**src/rtl/apb_slave_regfile.sv**
```systemverilog
// APB completer backing a word-addressed 32-bit register file in a fixed address window,
// with parameterised wait states and decode/permission error signalling.

module apb_slave_regfile #(
  parameter logic [31:0] BASE_ADDR   = 32'hDEAD_CA00,
  parameter int unsigned NUM_REGS    = 64,
  parameter int unsigned WAIT_CYCLES = 1,
  parameter logic [31:0] ID_VALUE    = 32'hA9B0_0001
) (
  input  logic        clk,
  input  logic        reset,
  input  logic        psel_i,
  input  logic        penable_i,
  input  logic [31:0] paddr_i,
  input  logic        pwrite_i,
  input  logic [31:0] pwdata_i,
  output logic        pready_o,
  output logic [31:0] prdata_o,
  output logic        pslverr_o
);

  typedef enum logic [1:0] {
    S_IDLE  = 2'd0,
    S_WAIT  = 2'd1,
    S_READY = 2'd2
  } state_t;

  state_t      r_state;
  logic [3:0]  r_cnt;
  logic [5:0]  r_idx;
  logic        r_write;
  logic        r_err;
  logic        r_pready;
  logic [31:0] r_prdata;
  logic        r_pslverr;
  logic [31:0] r_regs [64];

  logic [5:0]  w_idx;
  logic        w_err;
  logic [31:0] w_rd_setup;
  logic [31:0] w_rd_held;
  logic        w_commit;
  logic        w_unused_addr_lsbs;

  // Window miss, index past the implemented words, or a write to the read-only ID word.
  function automatic logic decode_err(input logic [31:0] addr, input logic wr);
    logic [5:0] idx;
    idx = addr[7:2];
    return (addr[31:8] != BASE_ADDR[31:8]) ||
           ({1'b0, idx} >= 7'(NUM_REGS)) ||
           (wr && (idx == 6'd0));
  endfunction

  assign w_idx              = paddr_i[7:2];
  assign w_err              = decode_err(paddr_i, pwrite_i);
  assign w_unused_addr_lsbs = &{1'b0, paddr_i[1:0]};

  // Read data for a zero-wait transfer comes straight from the setup-phase decode;
  // otherwise from the address captured at setup.
  assign w_rd_setup = (pwrite_i || w_err) ? 32'd0 :
                      (w_idx == 6'd0)     ? ID_VALUE : r_regs[w_idx];
  assign w_rd_held  = (r_write || r_err)  ? 32'd0 :
                      (r_idx == 6'd0)     ? ID_VALUE : r_regs[r_idx];

  // A write commits only when the completing cycle is not abandoned.
  assign w_commit = (r_state == S_READY) && psel_i && r_write && !r_err;

  // Transfer FSM with registered APB response outputs.
  always_ff @(posedge clk or posedge reset) begin
    if (reset) begin
      r_state   <= S_IDLE;
      r_cnt     <= 4'd0;
      r_idx     <= 6'd0;
      r_write   <= 1'b0;
      r_err     <= 1'b0;
      r_pready  <= 1'b0;
      r_prdata  <= 32'd0;
      r_pslverr <= 1'b0;
    end else begin
      case (r_state)
        S_IDLE: begin
          r_pready  <= 1'b0;
          r_prdata  <= 32'd0;
          r_pslverr <= 1'b0;
          if (psel_i && !penable_i) begin
            r_idx   <= w_idx;
            r_write <= pwrite_i;
            r_err   <= w_err;
            if (WAIT_CYCLES == 0) begin
              r_state   <= S_READY;
              r_cnt     <= 4'd0;
              r_pready  <= 1'b1;
              r_prdata  <= w_rd_setup;
              r_pslverr <= w_err;
            end else begin
              r_state <= S_WAIT;
              r_cnt   <= 4'(WAIT_CYCLES);
            end
          end else begin
            r_state <= S_IDLE;
          end
        end
        S_WAIT: begin
          if (!psel_i) begin
            r_state <= S_IDLE;
            r_cnt   <= 4'd0;
          end else if (penable_i && (r_cnt == 4'd1)) begin
            r_state   <= S_READY;
            r_cnt     <= 4'd0;
            r_pready  <= 1'b1;
            r_prdata  <= w_rd_held;
            r_pslverr <= r_err;
          end else if (penable_i && (r_cnt != 4'd0)) begin
            r_cnt <= r_cnt - 4'd1;
          end else begin
            r_cnt <= r_cnt;
          end
        end
        S_READY: begin
          r_state   <= S_IDLE;
          r_pready  <= 1'b0;
          r_prdata  <= 32'd0;
          r_pslverr <= 1'b0;
        end
        default: begin
          r_state   <= S_IDLE;
          r_cnt     <= 4'd0;
          r_pready  <= 1'b0;
          r_prdata  <= 32'd0;
          r_pslverr <= 1'b0;
        end
      endcase
    end
  end

  // Register file storage; pwdata is sampled on the completing edge.
  always_ff @(posedge clk or posedge reset) begin
    if (reset) begin
      for (int i = 0; i < 64; i++) begin
        r_regs[i] <= 32'd0;
      end
    end else if (w_commit) begin
      r_regs[r_idx] <= pwdata_i;
    end
  end

  assign pready_o  = r_pready;
  assign prdata_o  = r_prdata;
  assign pslverr_o = r_pslverr;

  apb_slave_regfile_checker u_checker (
    .i_clk     (clk),
    .i_reset   (reset),
    .i_pready  (r_pready),
    .i_prdata  (r_prdata),
    .i_pslverr (r_pslverr)
  );

endmodule

// Protocol invariants of the completer response outputs.
module apb_slave_regfile_checker (
  input logic        i_clk,
  input logic        i_reset,
  input logic        i_pready,
  input logic [31:0] i_prdata,
  input logic        i_pslverr
);

  a_pready_single : assert property (@(posedge i_clk) disable iff (i_reset)
    i_pready |=> !i_pready)
    else $error("pready held high for more than one cycle");

  a_quiet_when_idle : assert property (@(posedge i_clk) disable iff (i_reset)
    !i_pready |-> ((i_prdata == 32'd0) && !i_pslverr))
    else $error("response outputs nonzero outside the completing cycle");

  a_err_no_data : assert property (@(posedge i_clk) disable iff (i_reset)
    (i_pready && i_pslverr) |-> (i_prdata == 32'd0))
    else $error("error response carried read data");

endmodule

```
**config.mk**
```make
export PLATFORM = asap7
export DESIGN_NAME = apb_slave_regfile
export DESIGN_NICKNAME = d
export VERILOG_FILES = /design/src/rtl/apb_slave_regfile.sv
export SDC_FILE = /design/constraint.sdc
export NUM_CORES = 2
export LEC_CHECK = 0
export ABC_AREA = 1
export BUFFER_PORTS_ARGS = -buffer_cell BUFx3_ASAP7_75t_R
export CORE_MARGIN = 1.5
export CORE_UTILIZATION = 45
export CORNER = TC
export CTS_CLUSTER_DIAMETER = 50
export DETAILED_ROUTE_END_ITERATION = 6
export GPL_TIMING_DRIVEN = 0
export PLACE_DENSITY = 0.73
export SLEW_MARGIN = 20
export SYNTH_ARGS = -nofsm -noshare
export SYNTH_HDL_FRONTEND = slang
export SYNTH_SLANG_ARGS = --single-unit
```
**constraint.sdc**
```tcl
# times in ps, capacitances in fF
create_clock -name clk -period 5450 [get_ports clk]
set_input_delay 272.5 -clock clk [delete_from_list [all_inputs] [get_ports clk]]
set_output_delay 272.5 -clock clk [all_outputs]
set_load 5 [all_outputs]
```
# [Word-level counts from Yosys, hierarchy flattened]
# Cells that the tools add are included.
[classes] addsub=1 magnitude_cmp=2 eq_ne=9 muxes=26 n_bitwise=2 n_reduce_logical=19
[ops] op="$bwmux W2048" n=1
[ops] op="$mux W32" n=8
[ops] op="$bmux W32 S6" n=1
[ops] op="$demux W32 S6" n=1
[ops] op="$ne A24 B24 Y1 const B" n=1
[ops] op="$mux W4" n=4
[ops] op="$logic_not A6 Y1" n=2
[ops] op="$pmux W4 S3" n=1
[ops] op="$logic_and A1 B1 Y1" n=8
[ops] op="$ge A7 B7 Y1 const B" n=1
[ops] op="$lt A7 B1 Y1 const B" n=1
[ops] op="$mux W1" n=7
[ops] op="$not A6 Y7" n=1
[ops] op="$ne A2 B2 Y1 const B" n=3
[ops] op="$eq A4 B1 Y1 const B" n=1
[ops] op="$mux W2" n=2
[ops] op="$ne A4 B4 Y1 const B" n=1
[ops] op="$pmux W2 S2" n=1
[ops] op="$reduce_and A2 Y1" n=2
[ops] op="$reduce_bool A4 Y1" n=1
[ops] op="$sub A4 B1 Y4 const B" n=1
[ops] op="$ne A3 B3 Y1 const B" n=1
[ops] op="$reduce_and A3 Y1" n=1
[ops] op="$eq A2 B1 Y1 const B" n=1
[ops] op="5 further kinds" n=7
[totals] reg_bits=2096 in_bits=69 out_inout_bits=34 elab_cells=131

# [Longest topological paths before layout]
[logic_depth] word_depth=9 ltp_mapped=13 depth_no_buf=9

# [Worst setup path after synthesis]
# OpenSTA, ideal clock, no wires.
[synth_path] kind="input to register" start="in penable_i" end="reg r_prdata[10], in the netlist prdata_o[10]" setup_time_ps=26.8 arrival_time_ps=478.8 required_ps=5423.2 setup_slack_ps=4944.4 path_stages=8 n_path_buf=2 cell_sequence="AND5x1 > INVx1 > OA21x2 > BUFx2 > INVx1 > NAND3x1 > BUFx3 > OAI21x1"
[synth_via] elab_chain_cells=3
[synth_rtl] element="start: declaration" line_no="13" rtl="input logic penable_i,"
[synth_rtl] element="$logic_and A1 B1 Y1" line_no="107" rtl="end else if (penable_i && (r_cnt == 4'd1)) begin"
[synth_rtl] element="$ne A2 B2 Y1 (no source line)"
[synth_rtl] element="$reduce_and A2 Y1 (no source line)"
[synth_rtl] element="end signal: assignment" line_no="93" rtl="r_prdata <= w_rd_setup;"
[synth_rtl] element="end signal: assignment" line_no="111" rtl="r_prdata <= w_rd_held;"
[synth_rtl] element="end: declaration" line_no="34" rtl="logic [31:0] r_prdata;"
# No other way between the ends.
# A chain may end at the register's enable or synchronous reset.

==> impl_metrics.csv <==
group,metric,value,unit
outcome,status,"finished clean",
logic_synthesis,synthArstFlopShare,100,%
setup_path,cp_top_family,"buffers and inverters",
finish,fillers,18425,
sta,finalHoldViolations,0,
floorplanning,core_area,0.00367,mm^2
pwr,ir_drop,408,uV
setup_path,path_buf_inv,8,
setup_path,cpMostUsedCell,"BUFx24",
finish,diodes,0,
cts,cts_hold_buf,0,
setup_path,critical_path_class,"in -> async",
routing,remaining_drc_errors,0,
logic_synthesis,netlist_instances,11647,
routing,drt_iter0_markers,3795,
floorplanning,initial_core_util,45.2,%
routing,vias_per_cell,8.49,
floorplanning,die_area,0.00406,mm^2
finish,drive_gt1_share,17.1,%
sta,min_period,685,ps
cts,cts_buffers,118,
sta,max_slew_margin,32.3,%
sta,worst_pin_slew,217,ps
finish,fin_util,50.5,%
routing,routedWlPerCell,3.97,um
sta,setup_violations,0,
grt,grt_max_degree,89,
grt,grt.overflow.total,0,
cts,clock_sinks,2096,
placement,dpl-instance-area,0.00179,mm^2
logic_synthesis,synth_top_area_share,47.8,%
setup_path,worstPathCellList,"BUFx3 -> INVx8 -> BUFx24 -> BUFx24 -> BUFx24 -> BUFx24 -> BUFx24 -> BUFx24",
floorplanning,die_y,63.7,um
placement,placedCellCount,14513,
sta,finalCritPeriodShare,12.6,%
floorplanning,die_x,63.7,um
logic_synthesis,synth-warning-count,1,
flow_run,maxCapViolations,0,
sta,finalClockSkew,21.5,ps
sta,fmax,1460,MHz
setup_path,cp_slowest_cell,"BUFx24",
setup_path,cp.required,5599,ps
setup_path,cp-start-kind,"input port",
logic_synthesis,seq_area_frac_synth,47.8,%
finish,fin_area,0.00185,mm^2
routing,ant_nets,0,
cts,clk_pin_slew,15,ps
logic_synthesis,synthTopCellsByArea,"DFFASRHQNx1, NOR2x1, AO21x1, OA21x2, OAI21x1",
sta,setup_tns,0,ps
pwr,power_leakage,1430,nW
pwr,finalPower,1.35,mW
logic_synthesis,yosysMostFrequentCell,"NOR2x1",
cts,clock_path_buffers,4,
sta,setup_ws,4765,ps
setup_path,end_kind,"asynchronous set/reset pin",
routing,firstDrtPassIters,6,
setup_path,cp_max_fo,88,
worst_hold_path,hold_path_class,"reg -> reg",
grt,grt_util_all_layers,16.7,%
logic_synthesis,synth_largest_area_cell,"DFFASRHQNx1",
cts,clk_latency,140,ps
sta,slew_viol_final,0,
cts,cts_tree,"done",
floorplanning,rows,224,
placement,gp_congestion,0.707,
finish,fin_cells,14723,
sta,whs,67.0,ps
cts,cts-root-buf,"BUFx16f",
finish,synthToLayoutAreaGrowth,11.6,%
placement,dp_hpwl,43200,um
pwr,power.density,726,mW/mm^2
setup_path,max_stage_delay,56,ps
placement,pre_cts_ws,4767,ps
grt,grt_pass1_vias,102482,
floorplanning,ios,103,
sta,rsz0062_at_grt,"no",
routing,wl,58400,um
grt,grt_pass1_wl,77800,um
logic_synthesis,ys_ff_latch,2096,
cts,cts_setup_buffers,0,
logic_synthesis,ys_types,35,
setup_path,arrival,834,ps
cts,htree_levels,3,
cts,cts_resized,0,
routing,vias,124960,
finish,nNetsFinal,14028,
logic_synthesis,syn_area,0.00166,mm^2
placement,io_buffer_count,68,
logic_synthesis,yosys-top-cells-count,"NOR2x1, DFFASRHQNx1, AO21x1",
logic_synthesis,ys.flop_type,"DFFASRHQNx1",
logic_synthesis,syn_avg_cell_area,0.143,um^2
[logic make-up after synthesis]
group           Yosys count  synth area share [%]
compound gates         3759                  22.1
buf+inv                1218                  5.33
flops                  2096                  47.8
other cells               1               0.00263
simple gates           4573                  24.7
[cell type report]
| cell class | instances | area [um^2] | area share, % |
|---|---|---|---|
| buffer | 1032 | 80.2 | 4.33 |
| clock buffer | 174 | 58.8 | 3.17 |
| clock inverter | 36 | 3.57 | 0.193 |
| inverter | 186 | 8.41 | 0.454 |
| multi-input combinational | 8332 | 778 | 42.0 |
| sequential | 2096 | 795 | 42.9 |
| tap | 674 | 19.7 | 1.06 |
| tie | 2096 | 91.7 | 4.95 |
| timing repair buffer | 97 | 18.6 | 1.01 |
[layout by cell type (no fill, tap or decap), types with 254 or more instances in the layout]
master / instances
NOR2x1: 3946
BUFx3: 298
TIEHIx1: 2096
OAI21x1: 547
OA21x2: 793
NAND2x1: 254
DFFASRHQNx1: 2096
AO21x1: 2082
BUFx2: 791
AOI21x1: 301
[sequential cells by signal (all words and copies together), names as in the netlist]
register and cells:
r_regs 2048, r_write 1, prdata_o 32, r_err 1, r_state 2, r_idx 6, pready_o 1, pslverr_o 1
r_cnt 4
[per-layer routing]
layer	global-route usage [%]	wire length (um)	up-vias
M4	11.5	12600	1520
M6	0.154	174	28
M1	-	-	40258
M7	0.479	204	-
M2	33.5	15700	69838
M5	5.53	3220	162
M3	31.8	26500	13154
[power by group]
group / internal (mW) / switching [mW]
combinational: 0.178 / 0.362
clock: 0.243 / 0.172
sequential: 0.388 / 0.00120
[path summary, 6_finish.rpt]
path                       cells after the start  slack [ps]           end         start
setup / recovery                               8        4765  r_regs[1194]         reset
hold / removal                                 1          67         r_err         r_err
setup reg to reg                              10        4928  prdata_o[12]      r_idx[5]
hold reg to reg                                1          67         r_err         r_err
max in group clk                               2        4909  prdata_o[27]  prdata_o[27]
min in group asynchronous                      2         150   r_regs[144]         reset
No activity file was read; power rests on OpenSTA's default activity.
